### src/rtl/processor_pkg.sv
// Shared processor definitions: instruction/PC geometry used by fetch and
// the instruction-memory loader, plus the loader's FSM state encoding.
package processor_pkg;

  localparam int unsigned INSTR_WIDTH = 16;
  localparam logic [15:0] PC_INCR     = 16'd2;

  localparam logic [15:0] LOADER_BASE_ADDR_DEFAULT = 16'h0000;
  localparam int unsigned LOADER_MAX_WORDS_DEFAULT = 1024;

  typedef enum logic [2:0] {
    LD_IDLE    = 3'd0,
    LD_LEN_HI  = 3'd1,
    LD_LEN_LO  = 3'd2,
    LD_DATA_HI = 3'd3,
    LD_DATA_LO = 3'd4,
    LD_CHECK   = 3'd5,
    LD_DONE    = 3'd6,
    LD_ERR     = 3'd7
  } loader_state_e;

endpackage

### src/rtl/inst_mem_loader_if.sv
// Byte-stream handshake plus instruction-memory write port of the loader.
// slave = the loader, master = stream source / memory side.
interface inst_mem_loader_if;
  import processor_pkg::*;

  logic                   byte_valid;
  logic [7:0]             byte_data;
  logic                   byte_ready;
  logic                   im_we;
  logic [15:0]            im_addr;
  logic [INSTR_WIDTH-1:0] im_wdata;

  modport master (
    output byte_valid, byte_data,
    input  byte_ready, im_we, im_addr, im_wdata
  );

  modport slave (
    input  byte_valid, byte_data,
    output byte_ready, im_we, im_addr, im_wdata
  );

endinterface

### src/rtl/inst_mem_loader_xor_checksum.sv
// Running 8-bit XOR accumulator; clear has priority over enable.
module xor_checksum (
  input  logic       clk,
  input  logic       rst,
  input  logic       clr,
  input  logic       en,
  input  logic [7:0] din,
  output logic [7:0] sum
);

  always_ff @(posedge clk or negedge rst) begin
    if (!rst) begin
      sum <= 8'h00;
    end else if (clr) begin
      sum <= 8'h00;
    end else if (en) begin
      sum <= sum ^ din;
    end
  end

endmodule

### src/rtl/inst_mem_loader.sv
// Loads a length-prefixed, XOR-checksummed byte stream into instruction
// memory as 16-bit words and holds the CPU until a load completes cleanly.
module inst_mem_loader
  import processor_pkg::*;
#(
  parameter logic [15:0] BASE_ADDR = LOADER_BASE_ADDR_DEFAULT,
  parameter int unsigned MAX_WORDS = LOADER_MAX_WORDS_DEFAULT
) (
  input  logic                    clk,
  input  logic                    rst,
  input  logic                    start,
  inst_mem_loader_if.slave        bus,
  output logic                    busy,
  output logic                    done,
  output logic                    err,
  output logic                    cpu_hold,
  output logic [15:0]             word_count
);

  loader_state_e state, state_nx;

  logic [7:0]  len_hi;
  logic [15:0] len;
  logic [7:0]  data_hi;
  logic [7:0]  chk_sum;
  logic        xfer;
  logic        start_load;
  logic [15:0] len_full;

  assign busy       = (state == LD_LEN_HI)  || (state == LD_LEN_LO) ||
                      (state == LD_DATA_HI) || (state == LD_DATA_LO) ||
                      (state == LD_CHECK);
  assign bus.byte_ready = busy;
  assign err        = (state == LD_ERR);
  assign cpu_hold   = (state != LD_DONE);

  assign xfer       = bus.byte_valid && busy;
  assign start_load = start && !busy;
  assign len_full   = {len_hi, bus.byte_data};

  xor_checksum u_chk (
    .clk (clk),
    .rst (rst),
    .clr (start_load),
    .en  (xfer && ((state == LD_DATA_HI) || (state == LD_DATA_LO))),
    .din (bus.byte_data),
    .sum (chk_sum)
  );

  always_comb begin
    // NOTE: next state defaults to the current one so no path leaves it unassigned (no latch).
    state_nx = state;
    unique case (state)
      LD_IDLE, LD_DONE, LD_ERR: if (start) state_nx = LD_LEN_HI;
      LD_LEN_HI:  if (xfer) state_nx = LD_LEN_LO;
      LD_LEN_LO: begin
        if (xfer) begin
          if (len_full == 16'd0)                  state_nx = LD_CHECK;
          else if (32'(len_full) > MAX_WORDS)     state_nx = LD_ERR;
          else                                    state_nx = LD_DATA_HI;
        end
      end
      LD_DATA_HI: if (xfer) state_nx = LD_DATA_LO;
      LD_DATA_LO: begin
        if (xfer) state_nx = (word_count + 16'd1 == len) ? LD_CHECK : LD_DATA_HI;
      end
      LD_CHECK: begin
        if (xfer) state_nx = (bus.byte_data == chk_sum) ? LD_DONE : LD_ERR;
      end
      default: state_nx = LD_IDLE;
    endcase
  end

  always_ff @(posedge clk or negedge rst) begin
    if (!rst) begin
      state        <= LD_IDLE;
      len_hi       <= 8'h00;
      len          <= 16'h0000;
      data_hi      <= 8'h00;
      word_count   <= 16'h0000;
      done         <= 1'b0;
      bus.im_we    <= 1'b0;
      bus.im_addr  <= BASE_ADDR;
      bus.im_wdata <= '0;
    end else begin
      // NOTE: non-blocking throughout so every register samples pre-edge values.
      state     <= state_nx;
      done      <= (state == LD_CHECK) && xfer && (bus.byte_data == chk_sum);
      bus.im_we <= 1'b0;

      // Address steps once the write cycle is over, so it is stable during im_we.
      if (bus.im_we) bus.im_addr <= bus.im_addr + PC_INCR;

      unique case (state)
        LD_LEN_HI:  if (xfer) len_hi <= bus.byte_data;
        LD_LEN_LO:  if (xfer) len    <= len_full;
        LD_DATA_HI: if (xfer) data_hi <= bus.byte_data;
        LD_DATA_LO: begin
          if (xfer) begin
            bus.im_we    <= 1'b1;
            bus.im_wdata <= {data_hi, bus.byte_data};
            word_count   <= word_count + 16'd1;
          end
        end
        default: ;
      endcase

      if (start_load) begin
        word_count  <= 16'h0000;
        bus.im_addr <= BASE_ADDR;
      end
    end
  end

endmodule

### src/flat_wrapper.sv
// flat-port wrapper written by rule: the top's interface ports become plain ports
module inst_mem_loader_flat import processor_pkg::*;
#(
  parameter logic [15:0] BASE_ADDR = LOADER_BASE_ADDR_DEFAULT,
  parameter int unsigned MAX_WORDS = LOADER_MAX_WORDS_DEFAULT
)
  (clk, rst, start, busy, done, err, cpu_hold, word_count, bus_byte_valid, bus_byte_data, bus_byte_ready, bus_im_we, bus_im_addr, bus_im_wdata);
  inst_mem_loader_if bus_i ();
  input  logic clk;
  input  logic rst;
  input  logic start;
  output logic busy;
  output logic done;
  output logic err;
  output logic cpu_hold;
  output logic [15:0] word_count;
  input wire logic [$bits(bus_i.byte_valid)-1:0] bus_byte_valid;
  input wire logic [$bits(bus_i.byte_data)-1:0] bus_byte_data;
  output wire logic [$bits(bus_i.byte_ready)-1:0] bus_byte_ready;
  output wire logic [$bits(bus_i.im_we)-1:0] bus_im_we;
  output wire logic [$bits(bus_i.im_addr)-1:0] bus_im_addr;
  output wire logic [$bits(bus_i.im_wdata)-1:0] bus_im_wdata;
  assign bus_i.byte_valid = bus_byte_valid;
  assign bus_i.byte_data = bus_byte_data;
  assign bus_byte_ready = bus_i.byte_ready;
  assign bus_im_we = bus_i.im_we;
  assign bus_im_addr = bus_i.im_addr;
  assign bus_im_wdata = bus_i.im_wdata;
  inst_mem_loader #(.BASE_ADDR(BASE_ADDR), .MAX_WORDS(MAX_WORDS)) u_core (.clk(clk), .rst(rst), .start(start), .bus(bus_i), .busy(busy), .done(done), .err(err), .cpu_hold(cpu_hold), .word_count(word_count));
endmodule
### config.mk
export PLATFORM = asap7
export DESIGN_NAME = inst_mem_loader_flat
export DESIGN_NICKNAME = d
export VERILOG_FILES = /design/src/rtl/processor_pkg.sv /design/src/rtl/inst_mem_loader_if.sv /design/src/rtl/inst_mem_loader_xor_checksum.sv /design/src/rtl/inst_mem_loader.sv /design/src/flat_wrapper.sv
export SDC_FILE = /design/constraint.sdc
export NUM_CORES = 1
export LEC_CHECK = 0
export BUFFER_PORTS_ARGS = -buffer_cell BUFx2_ASAP7_75t_R
export CORE_ASPECT_RATIO = 0.7
export CORE_UTILIZATION = 42
export CORNER = BC
export DETAILED_ROUTE_END_ITERATION = 16
export PLACE_DENSITY = 0.68
export SETUP_SLACK_MARGIN = 15.0
export SYNTH_ARGS = -nofsm -noshare
export SYNTH_HDL_FRONTEND = slang
export SYNTH_SLANG_ARGS = --single-unit
export TNS_END_PERCENT = 5
### constraint.sdc
# times in ps, capacitances in fF
create_clock -name clk -period 620 [get_ports clk]
set_input_delay 0 -clock clk [delete_from_list [all_inputs] [get_ports clk]]
set_output_delay 0 -clock clk [all_outputs]
set_load 1 [all_outputs]
==> results of run 1 <==
## power by group through the flow
stage	clock [W]	combinational, W	sequential [W]
floorplan	0	0.000385	0.000373
global placement	0	0.000420	0.000400
detailed placement	0	0.000425	0.000403
CTS	0.000146	0.000434	0.000396
global route	0.000151	0.000455	0.000403
finish	0.000144	0.000434	0.000397
## cells by family after synthesis
kind of cell	count (synthesis)	share of synthesized area, %
xor gates and xnor gates	34	7.27
other	2	0.117
AOI/OAI and AO/OA	128	17.3
DFF	92	46.5
and+or+nand+nor	173	21.1
buffers and inverters	103	7.70
## metal layers
layer | vias up | GRT usage [%]
M1 | 1989 | -
M2 | 3102 | 21.6
M3 | 378 | 14.5
M4 | 57 | 4.36
M5 | 0 | 1.72
M6 | 0 | 0
M7 | - | 0
## sequential cells by signal, summed over array words and instances (netlist names)
signal,cells
u_core.word_count,16
u_core.done,1
u_core.bus.im_we,1
u_core.len_hi,8
u_core.bus.im_wdata,16
u_core.data_hi,8
u_core.len,16
u_core.state,3
u_core.u_chk.sum,8
u_core.bus.im_addr,15
## critical path, cell delays in order (launching register included)
cell and delay, ps:
DFFASRHQNx1 63, INVx1 23, AND3x1 55, NAND2x1 64, INVx1 118, AND5x1 42
AO21x1 13
## cell type report
class                   count  area [µm²]  area share [%]
tie cells                  93        4.07            4.67
well taps                  82        2.39            2.75
repair buffers             92        6.72            7.72
clock buffers              12        1.50            1.72
multi-input cells         335        34.3            39.4
flip-flops and latches     92        34.9            40.0
inverters                  66        2.89            3.31
clock inverters             4       0.350           0.402
## worst paths after layout
| kind | start | end | slack, ps |
|---|---|---|---|
| min reg2reg | u_core.len[9] | u_core.len[9] | 42 |
| max reg2reg | u_core.state[2] | u_core.word_count[13] | 223 |
| min | rst | u_core.word_count[12] | -3 |
| max in group asynchronous | rst | u_core.u_chk.sum[2] | 576 |
| max | u_core.state[2] | u_core.word_count[13] | 223 |
| min in group clk | bus_byte_data[6] | u_core.data_hi[6] | 2 |
## metrics by stage
step | instance area, µm² | setup slack [ps] | util, %
after floorplan | 79.0 | 366 | -
after global placement | 83.3 | 245 | 47.2
after detailed placement | 83.3 | 233 | 47.2
after CTS | 87.1 | 230 | 49.4
after global routing | 87.1 | 208 | 49.4
final | 87.1 | 223 | 49.4
## cell usage in the layout, fill, tap and decap left out, drive strengths merged
master     count
BUF          104
DFFASRHQN     92
TIEHI         92
INV           70
AO21          60
AND3          35
NOR2          29
NAND2         29
OA21          28
OR3           21
AND2          19
XNOR2         18
XOR2          16
OR2           13
OAI21         12
AOI21         12
OR4           11
AO32           7
OR5            7
AND4           5
OA211          4
AND5           3
NOR3           1
AOI221         1
AO33           1
AO221          1
AOI22          1
OAI22          1
TIELO          1
==> metrics list, run 1 <==
- Result of the run: complete, but fails checks
- The final reports fail on hold timing.
* Clock-pin slew reported for the worst setup and hold paths after clock tree synthesis: 21 ps
- The detailed router used layers up to and including M5.
- Sw Share: 37.3%
- Registers are responsible for 40.7% of the overall power.
* Initial core utilization: 42.5%
- Total number of clock tree sinks: 92
* Final worst path period need: 397 ps
- Startpoint types: flop
- Top-Level Pins: 66
* CTS max path bufs: 2
* Global-route wire length before repair: 2600 µm
- CTS placed an instance of BUFx4 at the clock tree root.
* Most repeated cell in the gate-level netlist after synthesis: DFFASRHQNx1
- ANT cells: 0
* Fraction of final layout cells with drive strength greater than 1: 30.8%
* Hold Violations, Final: 3
- The final max-slew violation count was 0.
- Vias per inst: 7.12
- Clock tree from TritonCTS: done
- Post-Syn Area: 75.0 µm²
* Largest clock skew in the final design: 3.26 ps
- Maximum ir drop on the vdd rail: 3.33 mV
- Half-perimeter wire length after placement: 1130 µm
- Gates resized during post-CTS repair numbered 0.
* Total of max-cap violations: 0
- Summing over every cut layer, the via total after detailed routing is 5,526.
- Routed wirelength normalized by instance count: 2.11 µm
* Number of buffers created by CTS: 9
- Worst Tran Pin Value: 203 ps
- Non-filler instance count after layout: 776
- The first TritonRoute pass finished after 4 iterations.
- Final hold analysis gives a worst-case slack of -3.36 ps.
* Clk network pwr share: 14.7%
- The detailed router put a total of 666 µm of wire on M2.
- DR iter-0 viols: 168
- STA puts the critical path data required time at 657 ps.
- Class of the most critical setup path: flop to flop
- Global routing used 8.48% of the available tracks.
- Switch Pwr: 0.000364 W
* Share of flip-flops with an asynchronous set or reset: 100%
- The H-tree was split into 3 levels.
* Cells after DPL: 733
* Share of the cycle needed by the critical path after routing: 64.1%
* Std cell rows: 41
* Global placement routability congestion: 0.594
* Number of buffers added on ports: 64
* Worst endpoint data arrival time: 435 ps
- In the final timing run, aggregate negative setup slack is 0 ps.
- For this run, design rule violations remaining after detail routing come to 0.
* Post-CTS setup buffers: 0
- Summed over all nets, wire length on M4 after detailed routing comes to 212 µm.
- Final Routed Wirelength: 1640 µm
* Total M3 wirelength after detailed routing: 719 µm
- Combinational group share of total power: 44.5%
* Core area: 176 µm²
- At the end of the flow, the number of nets in the layout was 701.
* Power density over the cells: 11,200 nW/µm²
* Count of final setup violators: 0
- Hold-fix buffers at CTS: 27
- Post-layout power: 0.000975 W
- Setup repair after global routing left no endpoint under its margin.
- Timing would allow up to 2520 MHz.
- Worst skew pair latency: 50 ps
- Ranked by total cell area, the synthesized netlist is headed by DFFASRHQNx1 (46%), AO21x1 (6.9%), AND3x1 (4.1%).
- Share of the synthesized area in the top cell type: 46.5%
- Slew margin rel.: 36.6%
- Count of nets left with antenna violations after detail routing: 0
* Height of the die: 13.2 µm
* Overall die width: 18.0 µm
- Total Die Area: 237 µm²
- Synth warnings: 1
- For the worst flop-to-flop path, the logic depth is 6.
* Top FF cell, synth: DFFASRHQNx1
- Sequential area share after synthesis: 46.5%
* Average cell area after synthesis: 0.141 µm²
- After filler insertion, the fill cell instance count of the layout stands at 929.
* Vias in the first global route: 4,913
- Cell-internal power: 0.000611 W
* Area added between synthesis and finish: 16.1%
- After synthesis, the netlist uses 36 different library cells.
- Max FO, Critical Path: 34
- Remaining global-route overflow: 0
- DFFASRHQNx1 takes more of the synthesized area than any other cell.
- The tightest min-delay check is of the input port to asynchronous set/reset pin type.
- The cell count after synthesis came out at 532.
- By count the netlist is led by DFFASRHQNx1 (92), INVx1 (66), AO21x1 (59).
* Pin count of the biggest net entering global routing: 57
* Synth Register Bits: 92
- Static leakage: 42.6 nW
- STA classifies the critical path endpoint as a flop.
No activity file was read; power rests on OpenSTA's default activity.
==> inputs of run 2 (changes only) <==
--- a/config.mk
+++ b/config.mk
@@ -5,6 +5,7 @@
 export SDC_FILE = /design/constraint.sdc
 export NUM_CORES = 1
 export LEC_CHECK = 0
+export ABC_AREA = 1
 export BUFFER_PORTS_ARGS = -buffer_cell BUFx2_ASAP7_75t_R
 export CORE_ASPECT_RATIO = 0.7
 export CORE_UTILIZATION = 42
==> constraint.sdc (replaced) <==
# times in ps, capacitances in fF
create_clock -name clk -period 390 [get_ports clk]
set_input_delay 0 -clock clk [delete_from_list [all_inputs] [get_ports clk]]
set_output_delay 0 -clock clk [all_outputs]
set_load 1 [all_outputs]
==> metrics list, run 2 <==
* Hold Violations, Final: 0 (was 3)
- Area added between synthesis and finish: 17.6% (was 16.1%)
- The total number of nets in the final design is 731 (was 701).
- Total negative setup slack: 0 ps (unchanged)
- The M4 global-route usage is 3.55% (was 4.36%).
- The number of DRC violations after detailed-routing iteration 0 is 136 (was 168).
- The total of cells resized after clock tree synthesis came to 0 (unchanged).
- Std cell rows: 41 (unchanged)
- Worst endpoint data arrival time: 379 ps (was 435 ps)
- The final critical-path share of the clock period came to 86.0% (was 64.1%).
- The I/O pin count was 66 (unchanged).
- The class of the worst hold path was input port to asynchronous set/reset pin (unchanged).
- The vias after detailed routing was 5,513 (was 5,526).
- Drt pass-1 iters: 3 (was 4)
- Total number of clock tree sinks: 92 (unchanged)
- The total core area is 178 µm² (was 176 µm²).
- Critical path data required time: 434 ps (was 657 ps)
* Max Freq: 2980 MHz (was 2520 MHz)
* ANT cells: 0 (unchanged)
* Global placement routability congestion: 0.563 (was 0.594)
- Slowest cell on crit path: DFFASRHQNx1 (was INVx1)
- The global-route M2 utilization was 21.7% (was 21.6%).
- The die boundary height was 13.3 µm (was 13.2 µm).
- The number of flip-flops and latches in the synthesized netlist came to 92 (unchanged).
* Share of the synthesized area in the top cell type: 45.6% (was 46.5%)
- The total wirelength of the detailed-routed design came to 1650 µm (was 1640 µm).
- Result of the run: finished clean (was complete, but fails checks)
* Hold-fix buffers at CTS: 32 (was 27)
- Cell family with most CP delay: simple AND/OR/NAND/NOR gates (unchanged)
- The maximum number of pins on one net before global-route repair came to 58 (was 57).
* Cells taking the most area after synthesis: DFFASRHQNx1 (46%), NOR2x1 (6.9%), NAND2x1 (6.1%) (was DFFASRHQNx1 (46%), AO21x1 (6.9%), AND3x1 (4.1%))
- The clock tree from TritonCTS is done (unchanged).
- The initial core utilization came to 42.9% (was 42.5%).
- The average size of a mapped cell came to 0.142 µm² (was 0.141 µm²).
- The worst-case clock skew is 3.06 ps (was 3.26 ps).
- Layer with the highest usage after global routing: M2 (unchanged)
* Routed wirelength normalized by instance count: 2.05 µm (was 2.11 µm)
- The overall power of the completed layout was 0.00151 W (was 0.000975 W).
* Number of buffers added on ports: 64 (unchanged)
- Post-CTS setup buffers: 0 (unchanged)
- The maximum fanout along the worst path was 24 (was 34).
- The library cell used most frequently in the layout, excluding fill and tap cells, is BUFx2.
* Basic-gate share of the synthesized area counting and, or, nand and nor cells: 25.0% (was 21.1%)
- Share of flip-flops with an asynchronous set or reset: 100% (unchanged)
- H-tree level count: 3 (unchanged)
- Layout filler cell count: 915 (was 929)
- Yosys top cell by area: DFFASRHQNx1 (unchanged)
* Count of final setup violators: 0 (unchanged)
* Sequential area share after synthesis: 45.6% (was 46.5%)
- The remaining antenna violation count after routing came to 0 (unchanged).
- CP Capture Type: flop (unchanged)
- Fraction of the mapped netlist area in adder cells: 0% (unchanged)
- Count of buffer and inverter cells on the critical path: 3 (was 2)
* Most used standard cells in the synthesized netlist: DFFASRHQNx1 (92), INVx1 (78), NOR2x1 (60) (was DFFASRHQNx1 (92), INVx1 (66), AO21x1 (59))
- The worst vdd rail ir drop is 5.30 mV (was 3.33 mV).
* Class of the most critical setup path: flop to flop (unchanged)
- Static leakage: 42.2 nW (was 42.6 nW)
- The most used standard cell by instance count after synthesis is DFFASRHQNx1 (unchanged).
- The main combinational cell family by area after synthesis was simple AND/OR/NAND/NOR gates (unchanged).
* Final worst path period need: 335 ps (was 397 ps)
- Largest registers: u_core.bus.im_wdata (16), u_core.len (16), u_core.word_count (16) (unchanged)
* Remaining global-route overflow: 0 (unchanged)
- Compound-gate portion of the synthesized area: 16.1% (was 17.3%)
- The worst relative slew slack was 40.1% (was 36.6%).
- The power per cell area is 16,800 nW/µm² (was 11,200 nW/µm²).
- The floorplan die width was 18.1 µm (was 18.0 µm).
- The xor and xnor fraction of the mapped netlist area came to 6.12% (was 7.27%).
- Cell Chain, Critical Path: INVx2 -> AND3x1 -> AND2x2 -> NOR2x1 -> INVx2 -> NOR2x1 -> INVx1 -> OAI21x1 (was INVx1 -> AND3x1 -> NAND2x1 -> INVx1 -> AND5x1 -> AO21x1)
- Unrepaired setup endpoints after global routing: false (unchanged).
- Post-Syn Area: 76.4 µm² (was 75.0 µm²)
- The cell chosen for the clock root was BUFx4 (unchanged).
* Number of buffers created by CTS: 9 (unchanged)
* Top FF cell, synth: DFFASRHQNx1 (unchanged)
- The cell area after layout was 89.9 µm² (was 87.1 µm²).
* Delay of the slowest critical-path stage: 60 ps (was 118 ps)
- Startpoint types: flop (unchanged)
* Final Util: 50.5% (was 49.4%)
- The post-placement cell area was 85.9 µm² (was 83.3 µm²).
* Tot GR Track Use: 8.46% (was 8.48%)
- The deepest clock path buffer count is 2 (unchanged).
* Fraction of final layout cells with drive strength greater than 1: 24.7% (was 30.8%)
- Synth warnings: 1 (unchanged)
* Worst skew pair latency: 49 ps (was 50 ps)
* DRC: 0 (unchanged)
- The global-route M3 utilization is 15.1% (was 14.5%).
* Vias per inst: 6.84 (was 7.12)
- Post-synthesis cell type count: 37 (was 36)
- Gate count after technology mapping: 540 (was 532)
- The floorplan die area is 241 µm² (was 237 µm²).
- The post-route worst setup slack was 54.7 ps (was 223 ps).
* Worst Tran Pin Value: 192 ps (was 203 ps)
- Clock-pin slew reported for the worst setup and hold paths after clock tree synthesis: 21 ps (about the same)
- Total of max-cap violations: 0 (unchanged)
- Half-perimeter wire length after placement: 1170 µm (was 1130 µm)
- The number of global-route vias before repair came to 5,012 (was 4,913).
- Global-route wire length before repair: 2590 µm (was 2600 µm)
* Setup WS pre-CTS: 62.2 ps (was 233 ps)
* Pins over their slew limit: 0 (unchanged)
- Most used cells in the layout excluding fill and tap cells: BUFx2 (97), DFFASRHQNx1 (92), TIEHIx1 (92) (was DFFASRHQNx1 (92), TIEHIx1 (92), BUFx2 (91)).
## run 2: changes by cell type after synthesis, moves of 10 or more
cell	before	now
INVx1	66	78
XNOR2x2	18	3
BUFx2	33	17
OR3x1	21	9
OA21x2	28	15
OR2x2	12	2
AO21x1	59	42
OAI21x1	12	24
NAND2x1	29	53
NOR2x1	29	60
## run 2: final cells by class
cell class	count	area, µm²	share of cell area, %
clock buffers	11	1.17	1.30
well taps	82	2.39	2.66
clock inverters	5	0.423	0.470
flip-flops and latches	92	34.9	38.8
multi-input cells	344	36.1	40.2
tie cells	93	4.07	4.53
repair buffers	98	7.23	8.05
inverters	81	3.59	3.99
## run 2: path summary, 6_finish.rpt
kind / slack [ps] / from / to / cells after the start
hold / removal: 0.4 / rst / u_core.len[13] / 2
max in group asynchronous: 298 / rst / u_core.bus.im_addr[15] / 3
setup / recovery: 55 / u_core.state[2] / u_core.u_chk.sum[4] / 8
hold reg to reg: 40 / u_core.u_chk.sum[2] / u_core.u_chk.sum[2] / 1
min in group clk: 3 / start / u_core.bus.im_addr[4] / 4
setup reg to reg: 55 / u_core.state[2] / u_core.u_chk.sum[4] / 8
## run 2: cells by family (layout without fill, tap and decap cells)
kind of cell    count (synthesis)  after routing
other cells                     2             93
buf+inv                       102            195
compound gates                114            114
flops                          92             92
xor+xnor                       29             29
simple gates                  201            201
## run 2: stage by stage
step,cells,hold WS (ps)
4_1_cts,806,1.47
2_1_floorplan,631,-16.9
6_report,806,0.360
3_3_place_gp,758,26.4
5_1_grt,806,2.12
3_5_place_dp,758,26.3
## run 2: where the power goes
group	internal [W]	total, W	switching (W)
Sequential	0.000473	0.000585	0.000112
Combinational	0.000334	0.000721	0.000387
Clock	0.0000781	0.000205	0.000127
## run 2: layer usage
metal	wire [µm]	vias up
M1	-	2014
M2	657	3054
M3	729	384
M4	227	59
M5	40	2
M6	0	0
M7	0	-
==> inputs of run 3 (changes only) <==
--- a/config.mk
+++ b/config.mk
@@ -8,10 +8,12 @@
 export ABC_AREA = 1
 export BUFFER_PORTS_ARGS = -buffer_cell BUFx2_ASAP7_75t_R
 export CORE_ASPECT_RATIO = 0.7
+export CORE_MARGIN = 1
 export CORE_UTILIZATION = 42
 export CORNER = BC
 export DETAILED_ROUTE_END_ITERATION = 16
 export PLACE_DENSITY = 0.68
+export RECOVER_POWER = 25
 export SETUP_SLACK_MARGIN = 15.0
 export SYNTH_ARGS = -nofsm -noshare
 export SYNTH_HDL_FRONTEND = slang
==> metrics list, run 3 (synthesis gave the netlist of run 2 again) <==
* Result of the run: complete, but fails checks (was finished clean)
* Failing checks: hold timing
* Final Util: 50.4% (was 50.5%)
* CTS max path bufs: 2 (unchanged)
* Fraction of final layout cells with drive strength greater than 1: 24.7% (unchanged)
- Class of the tightest hold or removal check: input port to asynchronous set/reset pin (unchanged)
- The arrival time at the worst endpoint came to 379 ps (about the same).
- The number of hold violations in the final report came to 1 (was 0).
* Switch Pwr: 0.000626 W (about the same)
- The share of total power consumed by net switching is 41.4% (about the same).
* Worst Hold Slack: -0.144 ps (was 0.360 ps)
- The multi-input combinational cell area is 36.1 µm² (unchanged).
- The count of buffers from port buffering is 64 (unchanged).
* Overall die width: 18.1 µm (unchanged)
* Routed wirelength normalized by instance count: 2.05 µm (unchanged)
- Total Die Area: 241 µm² (unchanged)
* Half-perimeter wire length after placement: 1170 µm (unchanged)
* Worst flop-to-flop path startpoint: u_core.state[2] (unchanged)
- The amount of wire on M4 after detailed routing is 227 µm (unchanged).
* Post-detailed-placement cell area: 85.9 µm² (unchanged)
- The fill cell total of the finished layout is 916 (was 915).
* Count of nets after finishing: 731 (unchanged)
* Setup WS pre-CTS: 62.2 ps (unchanged)
- Most used cells in the layout excluding fill and tap cells: BUFx2 (98), DFFASRHQNx1 (92), TIEHIx1 (92) (was BUFx2 (97), DFFASRHQNx1 (92), TIEHIx1 (92)).
* Final Routed Wirelength: 1650 µm (unchanged)
- Remaining global-route overflow: 0 (unchanged)
- The final routed DRC violation total came to 0 (unchanged).
* Post-layout worst setup margin: 54.9 ps (was 54.7 ps)
- Slew margin rel.: 41.0% (was 40.1%)
- Drt pass-1 iters: 4 (was 3)
* Initial core utilization: 42.9% (unchanged)
* Clock tree from TritonCTS: done (unchanged)
- Largest registers: u_core.bus.im_wdata (16), u_core.len (16), u_core.word_count (16) (unchanged)
- The global-route wire length before repair is 2590 µm (unchanged).
- ANT cells: 0 (unchanged)
* Final design instance area without fill: 89.8 µm² (was 89.9 µm²)
- Area added between synthesis and finish: 17.5% (was 17.6%)
* Core area: 178 µm² (unchanged)
- The maximum clock frequency is 2980 MHz (about the same).
- Worst skew pair latency: 49 ps (about the same)
* Clk network pwr share: 13.6% (about the same)
* Launching instance or port of the critical path: u_core.state[2] (unchanged)
- Static leakage: 42.1 nW (was 42.2 nW)
- Total number of clock tree sinks: 92 (unchanged)
- Combined flip-flop and latch cell area: 34.9 µm² (unchanged)
- The final period demand of the worst path was 335 ps (about the same).
* DR iter-0 viols: 137 (was 136)
- Height of the die: 13.3 µm (unchanged)
- Unrepaired setup endpoints after global routing: false (unchanged).
- The M2 layer wirelength in the final routing was 656 µm (was 657 µm).
* Global placement routability congestion: 0.563 (unchanged)
* Total M3 wirelength after detailed routing: 728 µm (was 729 µm)
* Root Driver: BUFx4 (unchanged)
- The clock transition time at the flip-flop clock pins of the worst setup and hold paths was 21 ps (about the same).
- Total negative setup slack: 0 ps (unchanged)
* Count of nets left with antenna violations after detail routing: 0 (unchanged)
- Cell-internal power: 0.000885 W (about the same)
* Share of the cycle needed by the critical path after routing: 85.9% (was 86.0%)
- The element type at the critical path end is a flop (unchanged).
* Vias per inst: 6.84 (about the same)
- The number of cells on the worst reg-to-reg path is 8 (unchanged).
* Slowest cell on crit path: DFFASRHQNx1 (unchanged)
- Total of max-cap violations: 0 (unchanged)
- Count of final setup violators: 0 (unchanged)
- Delay of the slowest critical-path stage: 60 ps (about the same)
- Flop pwr share: 38.8% (was 38.7%)
* Startpoint types: flop (unchanged)
- Cell Chain, Critical Path: INVx2 -> AND3x1 -> AND2x2 -> NOR2x1 -> INVx2 -> NOR2x1 -> INVx1 -> OAI21x1 (unchanged)
- The most common library cell in the layout ignoring fill and taps was BUFx2 (unchanged).
- Maximum ir drop on the vdd rail: 5.30 mV (about the same)
- Combinational group share of total power: 47.7% (about the same)
* Critical path data required time: 434 ps (about the same)
* Largest clock skew in the final design: 3.06 ps (about the same)
* Top-Level Pins: 66 (unchanged)
- The transition time at the pin with the least slew margin was 189 ps (was 192 ps).
* Tot GR Track Use: 8.46% (unchanged)
* Post-layout power: 0.00151 W (about the same)
- Post-CTS setup buffers: 0 (unchanged)
- H-tree level count: 3 (unchanged)
- The vias after detailed routing was 5,511 (was 5,513).
- The final max-slew violation count was 0 (unchanged).
* Number of buffers created by CTS: 9 (unchanged)
- Std cell rows: 41 (unchanged)
* Class of the most critical setup path: flop to flop (unchanged)
- The number of global-route vias before repair came to 5,012 (unchanged).
* Power density over the cells: 16,800 nW/µm² (about the same)
- The maximum fanout along the worst path came to 24 (unchanged).
- Pin count of the biggest net entering global routing: 58 (unchanged)
run 3: stage by stage:
step / instances / hold WS (ps)
2_1_floorplan: 631 / -16.9
3_3_place_gp: 758 / 26.4
3_5_place_dp: 758 / 26.3
4_1_cts: 806 / 1.47
5_1_grt: 806 / 2.12
6_report: 806 / -0.144
run 3: area by class of cell:
| class | count | area share [%] |
|---|---|---|
| Multi-Input combinational cell | 344 | 40.2 |
| Sequential cell | 92 | 38.8 |
| Timing Repair Buffer | 98 | 7.97 |
| Tie cell | 93 | 4.53 |
| Inverter | 81 | 3.99 |
| Tap cell | 82 | 2.66 |
| Clock buffer | 11 | 1.30 |
| Clock inverter | 5 | 0.471 |
run 3: layer usage:
layer,GRT usage [%],vias to the layer above
M7,0,-
M6,0,0
M5,1.65,2
M4,3.55,59
M3,15.1,388
M2,21.7,3048
M1,-,2014
run 3: path summary, 6_finish.rpt:
check | slack [ps] | to
max | 55 | u_core.u_chk.sum[4]
min | -0.1 | u_core.len[13]
max reg2reg | 55 | u_core.u_chk.sum[4]
min reg2reg | 40 | u_core.u_chk.sum[2]
max in group asynchronous | 269 | u_core.bus.im_addr[9]
min in group clk | 3 | u_core.bus.im_addr[4]
run 3: worst max-delay path: cells and delay by family (launching register included):
family / cells / cell delay (ps)
AOI/OAI and AO/OA: 1 / 12
buffers and inverters: 3 / 97
DFF: 1 / 60
and+or+nand+nor: 4 / 155
run 3: what timing repair did:
| action | in CTS | in global routing |
|---|---|---|
| resized for setup | 0 | 0 |
| hold buffers | 32 | 0 |
| hold endpoints to repair | 109 | 0 |
run 3: power by group through the flow:
| stage | Sequential (W) | Clock, W | Combinational, W |
|---|---|---|---|
| CTS | 0.000585 | 0.000207 | 0.000719 |
| finish | 0.000585 | 0.000205 | 0.000721 |
| global placement | 0.000592 | 0 | 0.000690 |
| global route | 0.000594 | 0.000216 | 0.000756 |
| floorplan | 0.000572 | 0 | 0.000611 |
| detailed placement | 0.000594 | 0 | 0.000699 |
